This design was run with a modified .lib file in place of the original IHP SG13G2 PDK's. Gate delays, capacitances and power were changed (see the excerpt below), so these are not the results of the original IHP SG13G2. The PDK's .lef, .gds and wire RC files are unchanged.

**src/rtl/dds_wave_gen.sv**
```systemverilog
// DDS waveform generator: phase accumulator plus registered shaper.
// Optional amplitude scaling stage enabled by DDS_WAVE_AMP_EN.
module dds_wave_gen #(
    parameter int PHASE_W = 32,
    parameter int OUT_W   = 16,
    parameter int DUTY_W  = 8
) (
    input  logic               CLK,
    input  logic               RESET_N,
    input  logic               EN,
    input  logic [PHASE_W-1:0] FTW,
    input  logic               SYNC,
    input  logic [2:0]         FORM,
    input  logic [DUTY_W-1:0]  DUTY,
`ifdef DDS_WAVE_AMP_EN
    input  logic [OUT_W-1:0]   AMP,
`endif
    output logic [OUT_W-1:0]   WAVE,
    output logic               WAVE_VALID,
    output logic               WRAP,
    output logic [2:0]         FORM_ACT
);

    localparam logic [OUT_W-1:0]  MAX_V  = '1;
    localparam logic [OUT_W-1:0]  MID_V  = {1'b1, {(OUT_W-1){1'b0}}};
    localparam logic [DUTY_W-1:0] DUTY_R = {1'b1, {(DUTY_W-1){1'b0}}};

    logic [PHASE_W-1:0] acc;
    logic [DUTY_W-1:0]  duty_act;
    logic               en_q;
    logic [PHASE_W:0]   sum;
    logic               bnd;

    assign sum = {1'b0, acc} + {1'b0, FTW};
    assign bnd = SYNC | (EN & sum[PHASE_W]);

    // Form/duty are captured only on a boundary so mode switches stay glitch-free
    always_ff @(posedge CLK or negedge RESET_N) begin
        if (!RESET_N) begin
            acc      <= '0;
            WRAP     <= 1'b0;
            FORM_ACT <= 3'b000;
            duty_act <= DUTY_R;
            en_q     <= 1'b0;
        end else begin
            if (SYNC) begin
                acc <= '0;
            end else if (EN) begin
                acc <= sum[PHASE_W-1:0];
            end
            WRAP <= bnd;
            if (bnd) begin
                FORM_ACT <= FORM;
                duty_act <= DUTY;
            end
            en_q <= EN;
        end
    end

    logic [OUT_W-1:0]  p;
    logic [DUTY_W-1:0] d;
    logic [OUT_W-1:0]  t;
    logic [OUT_W-1:0]  shaped;

    assign p = acc[PHASE_W-1 -: OUT_W];
    assign d = acc[PHASE_W-1 -: DUTY_W];
    assign t = {p[OUT_W-2:0], 1'b0};

    always_comb begin
        shaped = MID_V;
        case (FORM_ACT)
            3'b000: shaped = p;
            3'b001: shaped = MAX_V - p;
            3'b010: shaped = p[OUT_W-1] ? (MAX_V - t) : t;
            3'b011: shaped = p[OUT_W-1] ? '0 : MAX_V;
            3'b100: shaped = (d < duty_act) ? MAX_V : '0;
            default: shaped = MID_V;
        endcase
    end

`ifdef DDS_WAVE_AMP_EN
    logic [OUT_W-1:0]   shaped_q;
    logic               en_q2;
    logic [2*OUT_W-1:0] prod;

    assign prod = shaped_q * AMP;

    always_ff @(posedge CLK or negedge RESET_N) begin
        if (!RESET_N) begin
            shaped_q   <= '0;
            en_q2      <= 1'b0;
            WAVE       <= '0;
            WAVE_VALID <= 1'b0;
        end else begin
            shaped_q   <= shaped;
            en_q2      <= en_q;
            WAVE       <= prod[2*OUT_W-1 -: OUT_W];
            WAVE_VALID <= en_q2;
        end
    end
`else
    always_ff @(posedge CLK or negedge RESET_N) begin
        if (!RESET_N) begin
            WAVE       <= '0;
            WAVE_VALID <= 1'b0;
        end else begin
            WAVE       <= shaped;
            WAVE_VALID <= en_q;
        end
    end
`endif

endmodule

```
**config.mk**
```make
export PLATFORM = ihp-sg13g2
export DESIGN_NAME = dds_wave_gen
export DESIGN_NICKNAME = d
export VERILOG_FILES = /design/src/rtl/dds_wave_gen.sv
export SDC_FILE = /design/constraint.sdc
export NUM_CORES = 1
export LEC_CHECK = 0
export ABC_AREA = 1
export BUFFER_PORTS_ARGS = -buffer_cell sg13g2_buf_2
export CAP_MARGIN = 5
export CORE_AREA = 18 18 159 162
export DETAILED_ROUTE_END_ITERATION = 12
export DIE_AREA = 0 0 177 180
export LIB_FILES = /design/modified/sg13g2_stdcell_typ_1p20V_25C.lib
export SYNTH_ARGS = -nofsm -noshare
export SYNTH_HDL_FRONTEND = slang
export SYNTH_SLANG_ARGS = --single-unit
export TNS_END_PERCENT = 20
```
**constraint.sdc**
```tcl
create_clock -name CLK -period 2 [get_ports CLK]
set_input_delay 0.1 -clock CLK [delete_from_list [all_inputs] [get_ports CLK]]
set_output_delay 0.1 -clock CLK [all_outputs]
set_load 0.01 [all_outputs]
```
**ihp-sg13g2_excerpts/config.mk**
```make
# Some lines of ihp-sg13g2/config.mk
# The design's config.mk overrides what is set with ?=.
export DONT_USE_CELLS += \
sg13g2_lgcp_1 \
sg13g2_sighold \
sg13g2_slgcp_1 \
sg13g2_dfrbp_2
export IO_PLACER_V ?= Metal2
export IO_PLACER_H ?= Metal3
export MIN_ROUTING_LAYER    ?= Metal2
export MAX_ROUTING_LAYER    ?= Metal5
```
**ihp-sg13g2_excerpts/tech.lef**
```lef
# Some lines of ihp-sg13g2/lef/sg13g2_tech.lef
LAYER Metal2
  TYPE ROUTING ;
  DIRECTION VERTICAL ;
  PITCH 0.48 ;
  WIDTH 0.20 ;
END Metal2
LAYER Metal3
  TYPE ROUTING ;
  DIRECTION HORIZONTAL ;
  PITCH 0.42 ;
  WIDTH 0.20 ;
END Metal3
LAYER Metal4
  TYPE ROUTING ;
  DIRECTION VERTICAL ;
  PITCH 0.48 ;
  WIDTH 0.20 ;
END Metal4
LAYER Metal5
  TYPE ROUTING ;
  DIRECTION HORIZONTAL ;
  PITCH 0.42 ;
  WIDTH 0.20 ;
END Metal5
# Some lines of ihp-sg13g2/lef/sg13g2_stdcell.lef
SITE CoreSite
  CLASS CORE ;
  SIZE 0.48 BY 3.78 ;
END CoreSite
```
**ihp-sg13g2_excerpts/setRC.tcl**
```tcl
# Some lines of ihp-sg13g2/setRC.tcl
# kohm/um and pF/um, for estimates until the routed wires are extracted.
set_layer_rc -layer Metal2 -resistance 2.53519E-03 -capacitance 1.69121E-04
set_layer_rc -layer Metal3 -resistance 1.54329E-03 -capacitance 1.82832E-04
set_layer_rc -layer Metal4 -resistance 6.31424E-04 -capacitance 1.66454E-04
set_layer_rc -layer Metal5 -resistance 6.84051E-04 -capacitance 8.57431E-05
set_wire_rc -signal -resistance 2.07259E-03 -capacitance 1.73072E-04
set_wire_rc -clock -resistance 2.48603E-03 -capacitance 1.44812E-04
```
**ihp-sg13g2_excerpts/modified/cells.lib**
```liberty
/* modified .lib (not the original values) */
/* An excerpt, not the whole library; the values are the modified ones that the flow read. It holds,
   for a selection of cell families, the type with the most total area after synthesis of run 1.
   Some cells of the worst setup path after synthesis of run 1 are included. Some of that path's
   arcs have their delay table, with only the index points near the path's slews and loads. The
   other tables are samples, cut to their first index points. Other cells, attributes and tables are
   omitted. */
/* /design/modified/sg13g2_stdcell_typ_1p20V_25C.lib (modified) */
library (sg13g2_stdcell_typ_1p20V_25C) {
  delay_model : table_lookup;
  capacitive_load_unit (1,pf);
  leakage_power_unit : "1pW";
  time_unit : "1ns";
  voltage_unit : "1V";
  nom_voltage : 1.2;
  power_lut_template (POWER_7x7ds1) {
    variable_1 : input_transition_time;
    variable_2 : total_output_net_capacitance;
  }
  lu_table_template (TIMING_DELAY_7x7ds1) {
    variable_1 : input_net_transition;
    variable_2 : total_output_net_capacitance;
  }
  power_lut_template (passive_POWER_7x1ds1) {
    variable_1 : input_transition_time;
  }
  cell (sg13g2_a21oi_1) {
    area : 9.072;
    cell_leakage_power : 171.716;
    pin (Y) {
      direction : "output";
      function : "!((A1*A2)+B1)";
      timing () {
        related_pin : "A1";
        timing_sense : negative_unate;
        timing_type : combinational;
        cell_rise (TIMING_DELAY_7x7ds1) {
          index_1 ("0.0186, 0.0966, 0.174");
          index_2 ("0.001, 0.0234");
          values ( \
            "0.0525394, 0.200147", \
            "0.0813655, 0.236501", \
            "0.097145, 0.267066" \
          );
        }
      }
    }
    pin (A1) {
      direction : "input";
      capacitance : 0.00253169;
    }
    pin (A2) {
      direction : "input";
      capacitance : 0.00256157;
    }
    pin (B1) {
      direction : "input";
      capacitance : 0.00241776;
    }
  }
  cell (sg13g2_and3_1) {
    area : 12.7008;
    cell_leakage_power : 318.257;
    pin (X) {
      direction : "output";
      function : "(A*B*C)";
      timing () {
        related_pin : "A";
        timing_sense : positive_unate;
        timing_type : combinational;
        cell_rise (TIMING_DELAY_7x7ds1) {
          index_1 ("0.0186, 0.0966, 0.174");
          index_2 ("0.001, 0.0234, 0.039");
          values ( \
            "0.120467, 0.221781, 0.280691", \
            "0.163078, 0.265076, 0.324372", \
            "0.194098, 0.298153, 0.357478" \
          );
        }
      }
    }
    pin (A) {
      direction : "input";
      capacitance : 0.00215536;
    }
    pin (B) {
      direction : "input";
      capacitance : 0.00213725;
    }
    pin (C) {
      direction : "input";
      capacitance : 0.00214411;
    }
  }
  cell (sg13g2_buf_1) {
    area : 7.2576;
    cell_leakage_power : 168.785;
    pin (X) {
      direction : "output";
      function : "A";
    }
    pin (A) {
      direction : "input";
      capacitance : 0.00165227;
    }
  }
  cell (sg13g2_buf_16) {
    area : 45.36;
    pin (X) {
      direction : "output";
      function : "A";
      timing () {
        related_pin : "A";
        timing_sense : positive_unate;
        timing_type : combinational;
        cell_fall (TIMING_DELAY_7x7ds1) {
          index_1 ("0.0186, 0.0966");
          index_2 ("0.001, 0.3744");
          values ( \
            "0.0864784, 0.177497", \
            "0.137215, 0.230007" \
          );
        }
      }
    }
    pin (A) {
      direction : "input";
      capacitance : 0.0124464;
    }
  }
  cell (sg13g2_dfrbpq_1) {
    area : 48.9888;
    cell_leakage_power : 546.252;
    pin (Q) {
      direction : "output";
      function : "IQ";
      timing () {
        related_pin : "CLK";
        timing_sense : non_unate;
        timing_type : rising_edge;
        cell_rise (TIMING_DELAY_7x7ds1) {
          index_1 ("0.0186, 0.0966");
          index_2 ("0.001, 0.0234, 0.039");
          values ( \
            "0.132865, 0.188323, 0.225141", \
            "0.164801, 0.220747, 0.257664" \
          );
        }
      }
    }
    pin (CLK) {
      direction : "input";
      capacitance : 0.00216035;
      internal_power () {
        rise_power (passive_POWER_7x1ds1) {
          index_1 ("0.0186, 0.0966, 0.174");
          values ( \
            "0.0143608, 0.0138587, 0.013893" \
          );
        }
      }
    }
    pin (D) {
      direction : "input";
      capacitance : 0.0011073;
    }
    pin (RESET_B) {
      direction : "input";
      capacitance : 0.00396759;
    }
    ff (IQ,IQN) {
      clear : "RESET_B'";
      clocked_on : "CLK";
      next_state : "D";
    }
  }
  cell (sg13g2_inv_1) {
    area : 5.4432;
    cell_leakage_power : 93.8748;
    pin (Y) {
      direction : "output";
      function : "!(A)";
    }
    pin (A) {
      direction : "input";
      capacitance : 0.0029248;
    }
  }
  cell (sg13g2_inv_4) {
    area : 10.8864;
    pin (Y) {
      direction : "output";
      function : "!(A)";
      timing () {
        related_pin : "A";
        timing_sense : negative_unate;
        timing_type : combinational;
        cell_rise (TIMING_DELAY_7x7ds1) {
          index_1 ("0.0186, 0.0966, 0.174");
          index_2 ("0.001, 0.0936");
          values ( \
            "0.0182139, 0.0920065", \
            "0.0338619, 0.138238", \
            "0.0413883, 0.174771" \
          );
        }
      }
    }
    pin (A) {
      direction : "input";
      capacitance : 0.0114455;
    }
  }
  cell (sg13g2_nand2_1) {
    area : 7.2576;
    cell_leakage_power : 163.304;
    pin (Y) {
      direction : "output";
      function : "!(A*B)";
      internal_power () {
        related_pin : "B";
        rise_power (POWER_7x7ds1) {
          index_1 ("0.0186, 0.0966, 0.174");
          index_2 ("0.001, 0.0234");
          values ( \
            "0.0028005, 0.00301232", \
            "0.00258148, 0.00281688", \
            "0.00274851, 0.00272835" \
          );
        }
      }
    }
    pin (A) {
      direction : "input";
      capacitance : 0.00297251;
    }
    pin (B) {
      direction : "input";
      capacitance : 0.00306746;
    }
  }
  cell (sg13g2_nand2_2) {
    area : 10.8864;
    pin (Y) {
      direction : "output";
      function : "!(A*B)";
      timing () {
        related_pin : "A";
        timing_sense : negative_unate;
        timing_type : combinational;
        cell_fall (TIMING_DELAY_7x7ds1) {
          index_1 ("0.0186, 0.0966");
          index_2 ("0.001, 0.0468");
          values ( \
            "0.021652, 0.10022", \
            "0.0379581, 0.13251" \
          );
        }
      }
    }
    pin (A) {
      direction : "input";
      capacitance : 0.00575937;
    }
    pin (B) {
      direction : "input";
      capacitance : 0.00588452;
    }
  }
  cell (sg13g2_nand3_1) {
    area : 9.072;
    pin (Y) {
      direction : "output";
      function : "!(A*B*C)";
      timing () {
        related_pin : "A";
        timing_sense : negative_unate;
        timing_type : combinational;
        cell_fall (TIMING_DELAY_7x7ds1) {
          index_1 ("0.0186, 0.0966");
          index_2 ("0.001, 0.0234");
          values ( \
            "0.0342651, 0.14059", \
            "0.0541481, 0.169323" \
          );
        }
      }
    }
    pin (A) {
      direction : "input";
      capacitance : 0.00296616;
    }
    pin (B) {
      direction : "input";
      capacitance : 0.00309977;
    }
    pin (C) {
      direction : "input";
      capacitance : 0.00306855;
    }
  }
  cell (sg13g2_nand4_1) {
    area : 10.8864;
    pin (Y) {
      direction : "output";
      function : "!(A*B*C*D)";
      timing () {
        related_pin : "A";
        timing_sense : negative_unate;
        timing_type : combinational;
        cell_fall (TIMING_DELAY_7x7ds1) {
          index_1 ("0.0186, 0.0966");
          index_2 ("0.001, 0.0234, 0.039");
          values ( \
            "0.0445709, 0.184244, 0.279798", \
            "0.0649614, 0.210211, 0.306123" \
          );
        }
      }
    }
    pin (A) {
      direction : "input";
      capacitance : 0.00295716;
    }
    pin (B) {
      direction : "input";
      capacitance : 0.00310065;
    }
    pin (C) {
      direction : "input";
      capacitance : 0.00311994;
    }
    pin (D) {
      direction : "input";
      capacitance : 0.00308932;
    }
  }
  cell (sg13g2_nor2_1) {
    area : 7.2576;
    cell_leakage_power : 116.093;
    pin (Y) {
      direction : "output";
      function : "!(A+B)";
      timing () {
        related_pin : "A";
        timing_sense : negative_unate;
        timing_type : combinational;
        cell_rise (TIMING_DELAY_7x7ds1) {
          index_1 ("0.0186, 0.0966, 0.174");
          index_2 ("0.001, 0.0234, 0.039");
          values ( \
            "0.0423674, 0.174646, 0.265323", \
            "0.0662667, 0.20608, 0.297062", \
            "0.0792527, 0.233508, 0.32565" \
          );
        }
      }
    }
    pin (A) {
      direction : "input";
      capacitance : 0.0031319;
    }
    pin (B) {
      direction : "input";
      capacitance : 0.00300663;
    }
  }
  cell (sg13g2_o21ai_1) {
    area : 9.072;
    cell_leakage_power : 248.214;
    pin (Y) {
      direction : "output";
      function : "!((A1+A2)*B1)";
      timing () {
        related_pin : "A1";
        timing_sense : negative_unate;
        timing_type : combinational;
        cell_rise (TIMING_DELAY_7x7ds1) {
          index_1 ("0.0186, 0.0966, 0.174");
          index_2 ("0.001, 0.0234");
          values ( \
            "0.0802098, 0.268352", \
            "0.114418, 0.307238", \
            "0.136661, 0.340518" \
          );
        }
      }
      internal_power () {
        related_pin : "B1";
        rise_power (POWER_7x7ds1) {
          index_1 ("0.0186, 0.0966, 0.174");
          index_2 ("0.001, 0.0234");
          values ( \
            "0.0017434, 0.00227209", \
            "0.00158552, 0.00202911", \
            "0.00173816, 0.0018802" \
          );
        }
      }
    }
    pin (A1) {
      direction : "input";
      capacitance : 0.00354013;
    }
    pin (A2) {
      direction : "input";
      capacitance : 0.00350763;
    }
    pin (B1) {
      direction : "input";
      capacitance : 0.00337011;
    }
  }
  cell (sg13g2_or2_1) {
    area : 9.072;
    cell_leakage_power : 168.896;
    pin (X) {
      direction : "output";
      function : "(A+B)";
      timing () {
        related_pin : "A";
        timing_sense : positive_unate;
        timing_type : combinational;
        cell_rise (TIMING_DELAY_7x7ds1) {
          index_1 ("0.0186, 0.0966");
          index_2 ("0.001, 0.0234, 0.039");
          values ( \
            "0.042275, 0.0917557, 0.124331", \
            "0.0701478, 0.120021, 0.152636" \
          );
        }
      }
    }
    pin (A) {
      direction : "input";
      capacitance : 0.00180219;
    }
    pin (B) {
      direction : "input";
      capacitance : 0.0016769;
    }
  }
  cell (sg13g2_xnor2_1) {
    area : 14.5152;
    cell_leakage_power : 442.121;
    pin (Y) {
      direction : "output";
      function : "!(A^B)";
      timing () {
        related_pin : "A";
        timing_sense : non_unate;
        timing_type : combinational;
        cell_rise (TIMING_DELAY_7x7ds1) {
          index_1 ("0.0186, 0.0966, 0.174");
          index_2 ("0.001, 0.0234");
          values ( \
            "0.0598357, 0.205057", \
            "0.0901316, 0.240441", \
            "0.108952, 0.271004" \
          );
        }
      }
    }
    pin (A) {
      direction : "input";
      capacitance : 0.00477852;
    }
    pin (B) {
      direction : "input";
      capacitance : 0.00432506;
    }
  }
}
```
# results with the modified .lib
---- Word level (Yosys, flattened, before mapping) ----
Index checks and enable logic that the tools add are counted.
storage, ports and cells
  register bits after elaboration ......... 62
  word-level logic and storage cells ...... 25
operators by class
  add/sub/neg operators ................... 3
  $lt $le $gt $ge ......................... 1
  equality and inequality tests ........... 4
  multiplexer cells ....................... 6
  bitwise logic cells ..................... 2
  reductions and logical operators ........ 2
operators with widths
  cell                    number
  $pmux 16 s5             1
  $mux 32                 2
  $mux 16                 3
  $add 32x32->33          1
  $sub 16x16->16 const A  2
  $lt 8x8->1              1
  $eq 3x2->1 const B      2
  $eq 3x1->1 const B      1
  $eq 3x3->1 const B      1
  $logic_not 3->1         1
  $reduce_bool 2->1       1
  $and 1x1->1             1
  $or 1x1->1              1

---- Depth between registers and ports, before layout ----
Gate-level depths: netlist of run 1.
  depth after elaboration ................. 3
  mapped depth ............................ 38
  mapped depth without buffers ............ 38

---- Worst setup path before layout of run 1 ----
Ideal clock, no wire load.
  kind .................................... register -> register
  from .................................... reg acc[0]
  to ...................................... reg FORM_ACT[0]
  library setup time ...................... 0.099 ns
  data arrival time ....................... 1.750 ns
  path slack .............................. 0.151 ns
  stages on the path, launching flop included .. 39
  period minus slack after synthesis ...... 1.849 ns
  cell sequence ........................... dfrbpq_1 > nand2_2 > inv_4 > nand3_1 > nand2_2 > nand2_2 > nand3_1 > nand3_1 > nand2_2 > nand3_1 > nand3_1 > nand3_1 > nand2_2 > nand3_1 > nand2_2 > nand2_2 > nand2_2 > nand2_2 > [... 3 more ...] > nand2_2 > nand2_2 > nand2_2 > nand2_2 > nand2_2 > nand2_2 > nand2_2 > nand2_2 > nand2_2 > nand2_2 > nand2_2 > nand2_2 > nand4_1 > nand2_2 > nand2_2 > buf_16 > nand2_2 > nand2_2
on the way
  cells in the longest elaborated chain, start to end .. 3
ends and longest elaborated chain
  element                   RTL line  text
  start: declaration        28        logic [PHASE_W-1:0] acc;
  start signal: assignment  49        acc <= sum[PHASE_W-1:0];
  $add 32x32->33            34        assign sum = {1'b0, acc} + {1'b0, FTW};
  $and 1x1->1               35        assign bnd = SYNC | (EN & sum[PHASE_W]);
  $or 1x1->1                35
  end signal: assignment    42        FORM_ACT <= 3'b000;
  end signal: assignment    53        FORM_ACT <= FORM;
  end: declaration          21        output logic [2:0] FORM_ACT
Every way passes these cells.
A chain may end at the register's enable or synchronous reset.

---- Worst setup path after layout of run 1 ----
  from .................................... reg acc[0]
  to ...................................... reg duty_act[1]
on the way
  cells in the longest elaborated chain, start to end .. 3
ends and longest elaborated chain
  element                 RTL line  text
  $add 32x32->33          34
  $and 1x1->1             35
  $or 1x1->1              35
  end signal: assignment  43        duty_act <= DUTY_R;
  end signal: assignment  54        duty_act <= DUTY;
  end: declaration        29        logic [DUTY_W-1:0] duty_act;
Every way passes these cells.

---- Cells and area after synthesis of run 1, for the excerpt's cell types ----
cells by type
  cell type                      number  area (um^2)
  dfrbpq_1                       62      3,037.3
  nand2_1                        145     1,052.4
  nand2_2                        53      577.0
  nand3_1                        60      544.3
  o21ai_1                        50      453.6
  inv_1                          71      386.5
  nor2_1                         37      268.5
  xnor2_1                        18      261.3
  buf_1                          30      217.7
  a21oi_1                        16      145.2
  buf_16                         1       45.4
  nand4_1                        2       21.8
  and3_1                         1       12.7
  inv_4                          1       10.9
  or2_1                          1       9.1
  types not in the excerpt (10)  66      749.3
  all cells                      614     7,792.8

---- Slew, load and delay along the worst setup path after synthesis of run 1 ----
Ideal clock, no wire load.
start of the path
  kind .................................... register -> register
  launch clock arrival .................... 0.0000 ns
arcs
  cell type          timing arc  transitions  input slew (ns)  output load (pF)  arc delay (ns)
  dfrbpq_1           CLK->Q      rise->rise   0.0000           0.0091            0.1453
  nand2_2            B->Y        rise->fall   0.0410           0.0112            0.0495
  inv_4              A->Y        fall->rise   0.0366           0.0077            0.0277
  nand3_1            A->Y        rise->fall   0.0206           0.0087            0.0712
  nand2_2            A->Y        fall->rise   0.0748           0.0076            0.0357
  nand2_2            A->Y        rise->fall   0.0284           0.0088            0.0375
  nand3_1            A->Y        fall->rise   0.0366           0.0083            0.0415
  nand3_1            A->Y        rise->fall   0.0440           0.0087            0.0780
  nand2_2            A->Y        fall->rise   0.0764           0.0053            0.0328
  nand3_1            A->Y        rise->fall   0.0253           0.0088            0.0735
  nand3_1            A->Y        fall->rise   0.0772           0.0053            0.0455
  nand3_1            A->Y        rise->fall   0.0362           0.0087            0.0758
  [... 15 more ...]  --          --           --               --                --
  nand2_2            A->Y        rise->fall   0.0326           0.0057            0.0329
  nand2_2            A->Y        fall->rise   0.0273           0.0102            0.0284
  nand2_2            A->Y        rise->fall   0.0326           0.0086            0.0381
  nand2_2            A->Y        fall->rise   0.0377           0.0058            0.0255
  nand2_2            A->Y        rise->fall   0.0235           0.0086            0.0359
  nand2_2            A->Y        fall->rise   0.0308           0.0090            0.0278
  nand4_1            A->Y        rise->fall   0.0259           0.0057            0.0757
  nand2_2            A->Y        fall->rise   0.0797           0.0152            0.0479
  nand2_2            A->Y        rise->fall   0.0402           0.0181            0.0571
  buf_16             A->X        fall->fall   0.0529           0.0567            0.1225
  nand2_2            A->Y        fall->rise   0.0378           0.0058            0.0255
  nand2_2            A->Y        rise->fall   0.0274           0.0011            0.0237
end of the path
  data arrival time ....................... 1.7503 ns
  required time ........................... 1.9013 ns
  path slack .............................. 0.1510 ns

# results with the modified .lib
==> summary.md, run 1 <==
| Metric | Value |
|---|---|
| Status | `finished with violations` |
| Violated checks | `max-fanout violations` |
| GRT Overall Usage | `under 10%` |
| Reg clk slew, reported paths | `0.04 ns` |
| Ant diodes | `0` |
| CORE AREA | `around 20000 sq um` |
| Max rail drop VDD | `13500 uV` |
| Initial antenna violation count | `0` |
| Placed cell areas | `8440 sq um` |
| Placer Congestion | `slightly below 0.5` |
| DR WL/cell | `21.2 um` |
| # DRC | `0` |
| Drt first pass iters | `4` |
| Port-buffer cells | `67` |
| Critical path required time | `roughly 2.3 ns` |
| First-pass GRT wire length | `between 20000 and 30000 um` |
| Share of the yosys chip area belonging to registers | `39.0%` |
| Chip Width | `177 um` |
| CP most frequent cell | `nand2_2` |
| Largest net degree at the start of global routing | `17` |
| Worst R2R End | `duty_act[1]$_DFFE_PN0P_` |
| DPL Wire Length | `12200 um` |
| Max-fanout violation count | `1` |
| Setup TNS Final | `0 ns` |
| Max H-tree Level | `4` |
| Area grow syn2layout | `23.9%` |
| Final Max Slew Viols | `0` |
| Tcrit/Tclk final | `98.8%` |
| TritonCTS Sinks | `62` |
| Fin crit period | `1.98 ns` |
| Top FF cell, synth | `dfrbpq_1` |
| Final hold vios | `0` |
| YS warnings | `1` |
| Max-capacitance violation count | `0` |
| Critical Path Max Stage Delay | `around 0.16 ns` |
| FF-to-FF Start | `acc[0]$_DFFE_PN0P_` |
| R2R setup slack | `0.02 ns` |
| Commonest non-fill, non-tap cells in the layout | `131 x nand2_1, 73 x buf_2, 71 x inv_1, 67 x nand2_2, 61 x dfrbpq_1` |
| Die area | `approximately 32000 sq um` |
| Avg Cell Area, Syn | `12.7 sq um` |
| Max Clock Skew | `0.00510 ns` |
| PwrDens | `767 nW/um^2` |
| WP buf/inv | `2` |
| Syn nets | `661` |
| Fmax | `approximately 510 MHz` |
| Nets | `slightly below 800` |
| Slowest cell on the critical path | `dfrbpq_2` |
| Vias | `4106` |
| Inserted Clock Buffers | `17` |
| Syn Std Cell Area | `about 7800 sq um` |
| DRT iter0 DRCs | `245` |
| Unrepaired setup endpoints after global routing | `yes` |
| Starting Density | `39.6%` |
| Final Non-Filler Cells | `743` |
| Worst Setup Start Kind | `flop` |
| Die Y | `180 um` |
| Placed insts | `695` |
| Tapcell Cnt | `0` |
| Endpoints failing setup | `0` |
| Commonest non-fill, non-tap cell in the layout | `nand2_1` |
| Setup crit end kind | `flop` |
| CTS tree | `done` |
| Post-Synthesis Cells | `614` |
| Least-Margin Pin Slew | `0.321 ns` |
| Worst slew margin | `~87%` |
| Root Buffer | `buf_8` |
| Share of layout cells above drive strength 1 | `22.3%` |
| Clock Tree Buf Depth | `2` |
| GR Overflow Total | `0` |
| Cell area after layout | `9660 sq um` |
| Rows | `37` |
| Hold Path Class | `in -> async` |
| IO Count | `68` |
| Yosys reg bits | `slightly above 60` |
| Leakage power | `between 1 and 1.5 uW` |
| WS Path Type | `reg -> reg` |
| CP top delay family | `simple AND/OR/NAND/NOR gates` |
| DRT Wirelength | `15800 um` |
| Vias in the first global route | `between 4000 and 5000` |
| Worst EP arrival | `2.24 ns` |
| Distinct cell type count after synthesis | `25` |
| Vias per cell | `approximately 5.5` |
| Final ANT Viol Nets | `0` |
| Clock Latency Late Sink | `0.36 ns` |
| Crit Path Max Fanout | `5` |
| R2r worst-path depth | `38` |
synthesized netlist by cell type (3+ instances only):
| library cell | instances | area (sq um) |
|---|---|---|
| a21o_1 | 7 | 88.9 |
| a21oi_1 | 16 | 145 |
| buf_1 | 30 | 218 |
| dfrbpq_1 | 62 | 3040 |
| inv_1 | 71 | 386 |
| inv_2 | 3 | 21.8 |
| nand2_1 | 145 | 1050 |
| nand2_2 | 53 | 577 |
| nand2b_1 | 29 | 263 |
| nand3_1 | 60 | 544 |
| nor2_1 | 37 | 269 |
| nor3_1 | 4 | 36.3 |
| o21ai_1 | 50 | 454 |
| xnor2_1 | 18 | 261 |
| xor2_1 | 16 | 232 |
logic make-up (layout without fill, tap and decap cells):
family / Yosys count / in the layout / share of synthesized area [%]
buffers and inverters: 109 / 238 / 9.43
AOI/OAI and AO/OA: 74 / 74 / 9.01
and+or+nand+nor: 335 / 335 / 36.3
xor gates and xnor gates: 34 / 34 / 6.33
DFF: 62 / 62 / 39.0
per-stage QoR:
stage	total power [uW]	hold slack (ns)	setup WS [ns]	utilization [%]
after floorplan	4620	0.127	0.151	-
after global placement	5070	0.156	0.00329	42.9
after detailed placement	5120	0.156	-0.0550	42.9
after CTS	7350	0.0390	-0.0139	48.2
after global routing	7780	0.0624	-0.189	49.1
final	7410	0.0338	0.0231	49.1
per-layer routing:
metal	vias up	wire length [um]	share of wire [%]	global-route usage, %
Metal1	2222	-	-	-
Metal3	76	6980	44	11.1
Metal2	1808	8440	53	16.8
Metal5	-	0	0	0
Metal4	0	362	2.3	0
registers in the layout, summed over array words and instances, names as in the netlist:
register / count
en_q: 1
acc: 32
WRAP: 1
duty_act: 8
FORM_ACT: 3
WAVE: 16
WAVE_VALID: 1
power by group:
part	switching [uW]	internal (uW)
combinational	1010	1090
sequential	217	2920
clock	385	1790
worst reg2reg max path, delay by kind of cell, from the launching register on:
kind | cells | stage delay [ns]
buf+inv | 2 | 0.17
flops | 1 | 0.16
simple gates | 36 | 1.55
layout make-up:
cell class	count	area (sq um)
Fill cell	1166	10000
Sequential cell	62	3040
Multi-Input combinational cell	443	4070
Timing Repair Buffer	144	1360
Inverter	75	419
Clock buffer	19	767
how the worst max path moves through the flow:
stage,start,to,slack (ns),cells past startpoint
finish,acc[0]$_DFFE_PN0P_,duty_act[1]$_DFFE_PN0P_,0.02,38
global route,acc[0]$_DFFE_PN0P_,duty_act[1]$_DFFE_PN0P_,-0.19,38
CTS,acc[0]$_DFFE_PN0P_,acc[31]$_DFFE_PN0P_,-0.01,38
detailed placement,FTW[1],FORM_ACT[2]$_DFFE_PN0P_,-0.06,39
global placement,FTW[0],FORM_ACT[2]$_DFFE_PN0P_,0.003,39
floorplan,acc[0]$_DFFE_PN0P_,FORM_ACT[0]$_DFFE_PN0P_,0.15,38
timing repair:
item	CTS	global route
setup buffers	1	13
hold buffers	15	0
pin swaps	0	2
endpoints found under the hold margin	14	0
setup endpoints to repair	12	16
resized for setup	4	18
(Power assumes the default switching activity.)
==> run 2: changes to the inputs <==
--- a/config.mk
+++ b/config.mk
@@ -6,12 +6,13 @@
 export NUM_CORES = 1
 export LEC_CHECK = 0
 export ABC_AREA = 1
-export BUFFER_PORTS_ARGS = -buffer_cell sg13g2_buf_2
+export BUFFER_PORTS_ARGS = -buffer_cell sg13g2_buf_4
 export CAP_MARGIN = 5
-export CORE_AREA = 18 18 159 162
+export CORE_AREA = 18 18 151 154
 export DETAILED_ROUTE_END_ITERATION = 12
-export DIE_AREA = 0 0 177 180
+export DIE_AREA = 0 0 169 172
 export LIB_FILES = /design/modified/sg13g2_stdcell_typ_1p20V_25C.lib
+export RECOVER_POWER = 50
 export SYNTH_ARGS = -nofsm -noshare
 export SYNTH_HDL_FRONTEND = slang
 export SYNTH_SLANG_ARGS = --single-unit
# results with the modified .lib
==> run 2 against run 1 <==
The flow still finishes with violations (max-fanout violations). Combinational power about the same. Clock power down 44%. Routed wire length down 3.8%. Die area down 8.8%. Critical path depth unchanged. Non-clock buffer count up 8. Sequential cell count unchanged. Via count about the same. Design area down 0.71%. Sequential power about the same. Largest cell class unchanged.
==> summary.md, run 2 (synthesis results as in run 1) <==
| Metric | Value |
|---|---|
| Status | `finished with violations` |
| Violated checks | `max-fanout violations` |
| Clock share of power | `19.0% (-10 points)` |
| R2r worst-path depth | `38 (unchanged)` |
| Die area | `29100 sq um (-8.8%)` |
| Fin util | `54.7% (+5.6 points)` |
| CTS tree | `done` |
| Slowest cell on the critical path | `dfrbpq_2` |
| WS Path Type | `reg -> reg` |
| Least-Margin Pin Slew | `0.338 ns (+0.0170 ns)` |
| Critical Path Max Stage Delay | `0.16 ns (about the same)` |
| Commonest non-fill, non-tap cells in the layout | `134 x nand2_1, 83 x buf_1, 71 x inv_1, 64 x nand2_2` |
| Fmax | `504 MHz (-0.31%)` |
| Max-fanout violation count | `1 (unchanged)` |
| Reg clk slew, reported paths | `0.04 ns (about the same)` |
| CP Launch Point | `acc[0]$_DFFE_PN0P_` |
| Placed insts | `701 (+0.86%)` |
| Worst R2R End | `duty_act[1]$_DFFE_PN0P_` |
| Share of layout cells above drive strength 1 | `18.6% (-3.7 points)` |
| Reg power frac | `48.8% (+6.4 points)` |
| Final Non-Filler Cells | `751 (+1.1%)` |
| Starting Density | `44.5% (+4.8 points)` |
| Die Y | `172 um (-4.4%)` |
| Final ANT Viol Nets | `0 (unchanged)` |
| Setup crit end kind | `flop` |
| IO Count | `68 (unchanged)` |
| Max H-tree Level | `4 (unchanged)` |
| Top flop regs | `acc x32, WAVE x16, duty_act x8` |
| Worst EP arrival | `2.30 ns (+0.06 ns)` |
| WHS | `0.0334 ns (-0.000367 ns)` |
| TritonCTS Sinks | `62 (unchanged)` |
| Largest register FFs | `32 (unchanged)` |
| Drt first pass iters | `4 (unchanged)` |
| Sw Pwr | `1500 uW (-6.4%)` |
| Worst Setup Start Kind | `flop` |
| Ant diodes | `0 (unchanged)` |
| Biggest register | `acc` |
| Crit path capture | `duty_act[1]$_DFFE_PN0P_` |
| Final Max Slew Viols | `0 (unchanged)` |
| DR WL/cell | `20.2 um (-4.8%)` |
| PwrDens | `671 nW/um^2 (-13%)` |
| Fillcell total | `1030 (-12%)` |
| Clock Tree Buf Depth | `2 (unchanged)` |
| Crit Path Max Fanout | `5 (unchanged)` |
| Logic pwr share | `32.3% (+4.0 points)` |
| Clock Latency Late Sink | `0.42 ns (+0.06 ns)` |
| Sw Ratio | `23.4% (+1.7 points)` |
| FF-to-FF Start | `acc[0]$_DFFE_PN0P_` |
| Tapcell Cnt | `0 (unchanged)` |
| Endpoints failing setup | `0 (unchanged)` |
| DRT iter0 DRCs | `246 (+0.41%)` |
| Vias | `4102 (-0.097%)` |
| Vias per cell | `5.46 (-1.2%)` |
| GRT Overall Usage | `7.38% (+0.53 points)` |
| Root Buffer | `buf_4` |
| Fin crit period | `1.98 ns (+0.00606 ns)` |
| Initial antenna violation count | `0 (unchanged)` |
| Vias in the first global route | `4172 (-0.12%)` |
| Inserted Clock Buffers | `17 (unchanged)` |
| Nets | `798 (+1.0%)` |
| R2R setup slack | `0.02 ns (about the same)` |
| Worst setup margin | `0.0171 ns (-0.00606 ns)` |
| Leakage power | `0.848 uW (-20%)` |
| Chip Width | `169 um (-4.5%)` |
| Rows | `35 (-5.4%)` |
| Max Clock Skew | `0.00607 ns (+0.000975 ns)` |
| Hold Crit Depth | `6` |
| Unrepaired setup endpoints after global routing | `yes` |
| Int Pwr | `4930 uW (-15%)` |
| DPL Wire Length | `11800 um (-3.7%)` |
| Commonest non-fill, non-tap cell in the layout | `nand2_1` |
| DRT Wirelength | `15200 um (-3.8%)` |
| CP most frequent cell | `nand2_2` |
| Port-buffer cells | `67 (unchanged)` |
| Pre-CTS setup slack | `-0.0417 ns (+0.0133 ns)` |
| Tcrit/Tclk final | `99.1% (+0.30 points)` |
| Max-capacitance violation count | `0 (unchanged)` |
| Placer Congestion | `0.498 (+0.93%)` |
| # DRC | `0 (unchanged)` |
| First-pass GRT wire length | `24700 um (-3.3%)` |
| Critical path required time | `2.32 ns (+0.05 ns)` |
| GR Overflow Total | `0 (unchanged)` |
| Worst slew margin | `86.5% (-0.68 points)` |
| Hold Path Class | `in -> reg` |
| CORE AREA | `17500 sq um (-11%)` |
| Largest net degree at the start of global routing | `17 (unchanged)` |
| Area grow syn2layout | `23.0%` |
| Final hold vios | `0 (unchanged)` |
| Total power | `6430 uW (-13%)` |
| Max rail drop VDD | `16300 uV (+21%)` |
-- run 2: changes by cell type in the layout (fill, tap and decap cells not counted), moves of 15 or more --
cell,change
buf_1,+28
buf_16,-16
buf_2,-70
buf_4,+47
buf_8,+15
-- run 2: cell type report --
type / instances / area, sq um / area share, %
Multi-Input combinational cell: 443 / 4060 / 42.4
Inverter: 75 / 419 / 4.37
Clock buffer: 19 / 410 / 4.28
Sequential cell: 62 / 3040 / 31.7
Timing Repair Buffer: 152 / 1660 / 17.3
-- run 2: worst min path at each step --
stage	end	slack, ns	startpoint
final	acc[31]$_DFFE_PN0P_	0.03	FTW[30]
after global routing	acc[2]$_DFFE_PN0P_	0.03	FTW[1]
after CTS	acc[31]$_DFFE_PN0P_	0.002	FTW[30]
after floorplan	en_q$_DFF_PN0_	0.13	EN
after global placement	WAVE_VALID$_DFF_PN0_	0.16	en_q$_DFF_PN0_
after detailed placement	WAVE_VALID$_DFF_PN0_	0.16	en_q$_DFF_PN0_
-- run 2: stage by stage --
step | TNS (ns) | instance area (sq um)
6_report | 0 | 9590
5_1_grt | -2.45 | 9590
4_1_cts | -0.0181 | 9550
3_5_place_dp | -0.340 | 8850
3_3_place_gp | 0 | 8850
2_1_floorplan | 0 | 7790
-- run 2: critical path: cells and delay by family, from the launching register on --
family                 cells  cell delay, ns
buffers and inverters      2            0.17
DFF                        1            0.16
and+or+nand+nor           36            1.55
-- run 2: routing by layer --
layer	part of all wire (%)	wire (um)	global-route usage, %	vias to the layer above
Metal5	0.11	17	0	-
Metal4	1.6	249	0.193	2
Metal3	44	6620	11.3	56
Metal2	55	8290	19.1	1807
Metal1	-	-	-	2237
-- run 2: power groups by stage --
stage | Clock [uW] | Sequential [uW] | Combinational, uW
final | 1220 | 3140 | 2070
after detailed placement | 0 | 3180 | 2080
after global routing | 1310 | 3180 | 2310
after floorplan | 0 | 3060 | 1560
after CTS | 1250 | 3150 | 2130
after global placement | 0 | 3170 | 2040
-- run 2: repair_timing --
action                                  in CTS  in global routing
setup buffers                                1                 13
cloned                                       0                  0
endpoints found under the setup margin      11                 16
resized for setup                            3                 17
hold buffers                                17                  0
pin swaps                                    1                  4
endpoints found under the hold margin       18                  0
==> run 3: changes to the inputs <==
--- a/config.mk
+++ b/config.mk
@@ -13,6 +13,7 @@
 export DIE_AREA = 0 0 169 172
 export LIB_FILES = /design/modified/sg13g2_stdcell_typ_1p20V_25C.lib
 export RECOVER_POWER = 50
+export SETUP_SLACK_MARGIN = 0.2
 export SYNTH_ARGS = -nofsm -noshare
 export SYNTH_HDL_FRONTEND = slang
 export SYNTH_SLANG_ARGS = --single-unit
# results with the modified .lib
==> run 3 against run 2 <==
Clock skew about the same. Sequential power about the same. The flow finishes with violations (max-fanout violations, negative setup slack). Maximum frequency down 10%. Largest power group unchanged.
==> summary.md, run 3 (synthesis results as in run 1) <==
| Metric | Value |
|---|---|
| Status | `finished with violations` |
| Violated checks | `max-fanout violations, negative setup slack` |
| Vias in the first global route | `4366 (+4.7%)` |
| Int Pwr | `5390 uW (+9.5%)` |
| Fin crit period | `2.21 ns (+0.224 ns)` |
| Ant diodes | `0 (unchanged)` |
| Largest register FFs | `32 (unchanged)` |
| Unrepaired setup endpoints after global routing | `yes` |
| Max rail drop VDD | `11500 uV (-29%)` |
| Port-buffer cells | `67 (unchanged)` |
| DPL Wire Length | `11700 um (-0.63%)` |
| Max Clock Skew | `0.00654 ns (+0.000463 ns)` |
| TritonCTS Sinks | `62 (unchanged)` |
| Die Y | `172 um (unchanged)` |
| Inserted Clock Buffers | `17 (unchanged)` |
| Worst slew margin | `85.1% (-1.5 points)` |
| Rows | `35 (unchanged)` |
| Clock Tree Buf Depth | `2 (unchanged)` |
| Die area | `29100 sq um (unchanged)` |
| Vias per cell | `5.38 (-1.5%)` |
| Least-Margin Pin Slew | `0.375 ns (+0.0370 ns)` |
| Fmax | `453 MHz (-10%)` |
| Leakage power | `0.791 uW (-6.7%)` |
| Max-fanout violation count | `1 (unchanged)` |
| Endpoints failing setup | `18 (+18)` |
| Logic pwr share | `37.5% (+5.2 points)` |
| Largest net degree at the start of global routing | `17 (unchanged)` |
| WS Path Type | `reg -> reg` |
| Final hold vios | `0 (unchanged)` |
| Reg power frac | `44.9% (-3.9 points)` |
| Root Buffer | `buf_4` |
| DRT iter0 DRCs | `243 (-1.2%)` |
| Clock share of power | `17.6% (-1.4 points)` |
| Clock Latency Late Sink | `0.42 ns (about the same)` |
| Hold Path Class | `in -> reg` |
| Share of layout cells above drive strength 1 | `23.5% (+4.9 points)` |
| Placer Congestion | `0.500 (+0.42%)` |
| Reg clk slew, reported paths | `0.04 ns (about the same)` |
| First-pass GRT wire length | `26900 um (+9.0%)` |
| WL Metal3 | `6910 um (+4.4%)` |
| Final ANT Viol Nets | `0 (unchanged)` |
| Sw Pwr | `1610 uW (+7.0%)` |
| Crit Path Max Fanout | `2 (-3)` |
| Nets | `877 (+9.9%)` |
| IO Count | `68 (unchanged)` |
| Wl on Metal2 | `9530 um (+15%)` |
| # DRC | `0 (unchanged)` |
| Drt first pass iters | `4 (unchanged)` |
| Top layer in use | `Metal4` |
| CORE AREA | `17500 sq um (unchanged)` |
| Worst setup margin | `-0.207 ns (-0.224 ns)` |
| Final Max Slew Viols | `0 (unchanged)` |
| DRT Wirelength | `16900 um (+11%)` |
| Placed cell areas | `8860 sq um (+0.12%)` |
| Pre-CTS setup slack | `-0.0502 ns (-0.00842 ns)` |
| Biggest register | `acc` |
| Max H-tree Level | `4 (unchanged)` |
| Chip Width | `169 um (unchanged)` |
| Initial antenna violation count | `0 (unchanged)` |
| Final Non-Filler Cells | `830 (+11%)` |
| CTS tree | `done` |
| Tcrit/Tclk final | `110% (+11 points)` |
| Placed insts | `702 (+0.14%)` |
| PwrDens | `662 nW/um^2 (-1.3%)` |
| Critical path required time | `2.32 ns (about the same)` |
| DR WL/cell | `20.3 um (+0.56%)` |
| Cell area after layout | `10600 sq um (+10%)` |
| GRT Overall Usage | `8.07% (+0.69 points)` |
| Routed Metal4 length | `428 um (+72%)` |
| Commonest non-fill, non-tap cell in the layout | `nand2_1` |
| Max-capacitance violation count | `0 (unchanged)` |
| Worst EP arrival | `2.52 ns (+0.22 ns)` |
| Worst Setup Start Kind | `flop` |
| Area grow syn2layout | `35.8%` |
| GR Overflow Total | `0 (unchanged)` |
| Sw Ratio | `23.0% (-0.40 points)` |
| Top flop regs | `acc x32, WAVE x16, duty_act x8` |
| Vias | `4466 (+8.9%)` |
| Setup crit end kind | `flop` |
| Commonest non-fill, non-tap cells in the layout | `130 x nand2_1, 116 x buf_1, 71 x inv_1, 68 x nand2_2, 67 x buf_4` |
| Starting Density | `44.5% (unchanged)` |
| Tapcell Cnt | `0 (unchanged)` |
-- run 3: stage by stage --
stage / TNS (ns) / power [uW] / utilization, % / hold WS [ns]
after floorplan: 0 / 4620 / - / 0.127
after global placement: 0 / 5230 / 50.5 / 0.157
final: -1.33 / 7000 / 60.4 / 0.0202
after global routing: -4.97 / 7360 / 60.4 / 0.0145
after detailed placement: -0.462 / 5270 / 50.5 / 0.156
after CTS: 0 / 6770 / 58.4 / 0.00156
-- run 3: path summary, 6_finish.rpt --
kind / end / depth (start not counted) / slack (ns) / from
worst max-delay path: acc[2]$_DFFE_PN0P_ / 24 / -0.21 / acc[1]$_DFFE_PN0P_
worst min-delay path: acc[3]$_DFFE_PN0P_ / 6 / 0.02 / FTW[2]
worst max register to register: acc[2]$_DFFE_PN0P_ / 24 / -0.21 / acc[1]$_DFFE_PN0P_
worst min register to register: WAVE_VALID$_DFF_PN0_ / 0 / 0.17 / en_q$_DFF_PN0_
max in group asynchronous: acc[3]$_DFFE_PN0P_ / 3 / 1.34 / RESET_N
min in group asynchronous: WAVE[7]$_DFF_PN0_ / 2 / 0.20 / RESET_N
-- run 3: cell type report --
class	count	area (sq um)
fill	958	6950
multi-input combinational	443	4080
sequential	62	3040
timing repair buffer	231	2630
inverter	75	423
clock buffer	19	410
-- run 3: power by group through the flow --
| stage | clock network, uW | logic [uW] | registers [uW] |
|---|---|---|---|
| detailed placement | 0 | 2100 | 3170 |
| global route | 1320 | 2860 | 3190 |
| finish | 1230 | 2620 | 3150 |
| CTS | 1250 | 2380 | 3150 |
| global placement | 0 | 2060 | 3170 |
| floorplan | 0 | 1560 | 3060 |
-- run 3: critical path, cell delays in order, from the launching register on --
cell and delay (ns):
dfrbpq_2 0.18, inv_4 0.03, nand2_2 0.04, nand3_1 0.05, nand2_2 0.04, buf_1 0.09, buf_1 0.09, buf_1 0.09
buf_1 0.10, buf_1 0.09, buf_2 0.11, buf_8 0.11, buf_8 0.10, buf_8 0.10, buf_8 0.10, buf_8 0.09
buf_8 0.10, buf_8 0.09, buf_1 0.08, buf_1 0.08, buf_1 0.09, buf_1 0.09, or2_1 0.08, nand3_1 0.03
o21ai_1 0.06
-- run 3: repair_timing --
action                                 CTS  global route
setup buffers                           89             5
endpoints found under the hold margin   15             0
setup endpoints to repair               16            30
pin swaps                                3             5
gates resized for setup                 14            46
hold buffers                            15             0
-- run 3: layer usage --
layer   vias up  GRT usage (%)
Metal2     1974           22.1
Metal4        0         0.0161
Metal3       90           11.6
Metal1     2402              -
Metal5        -              0
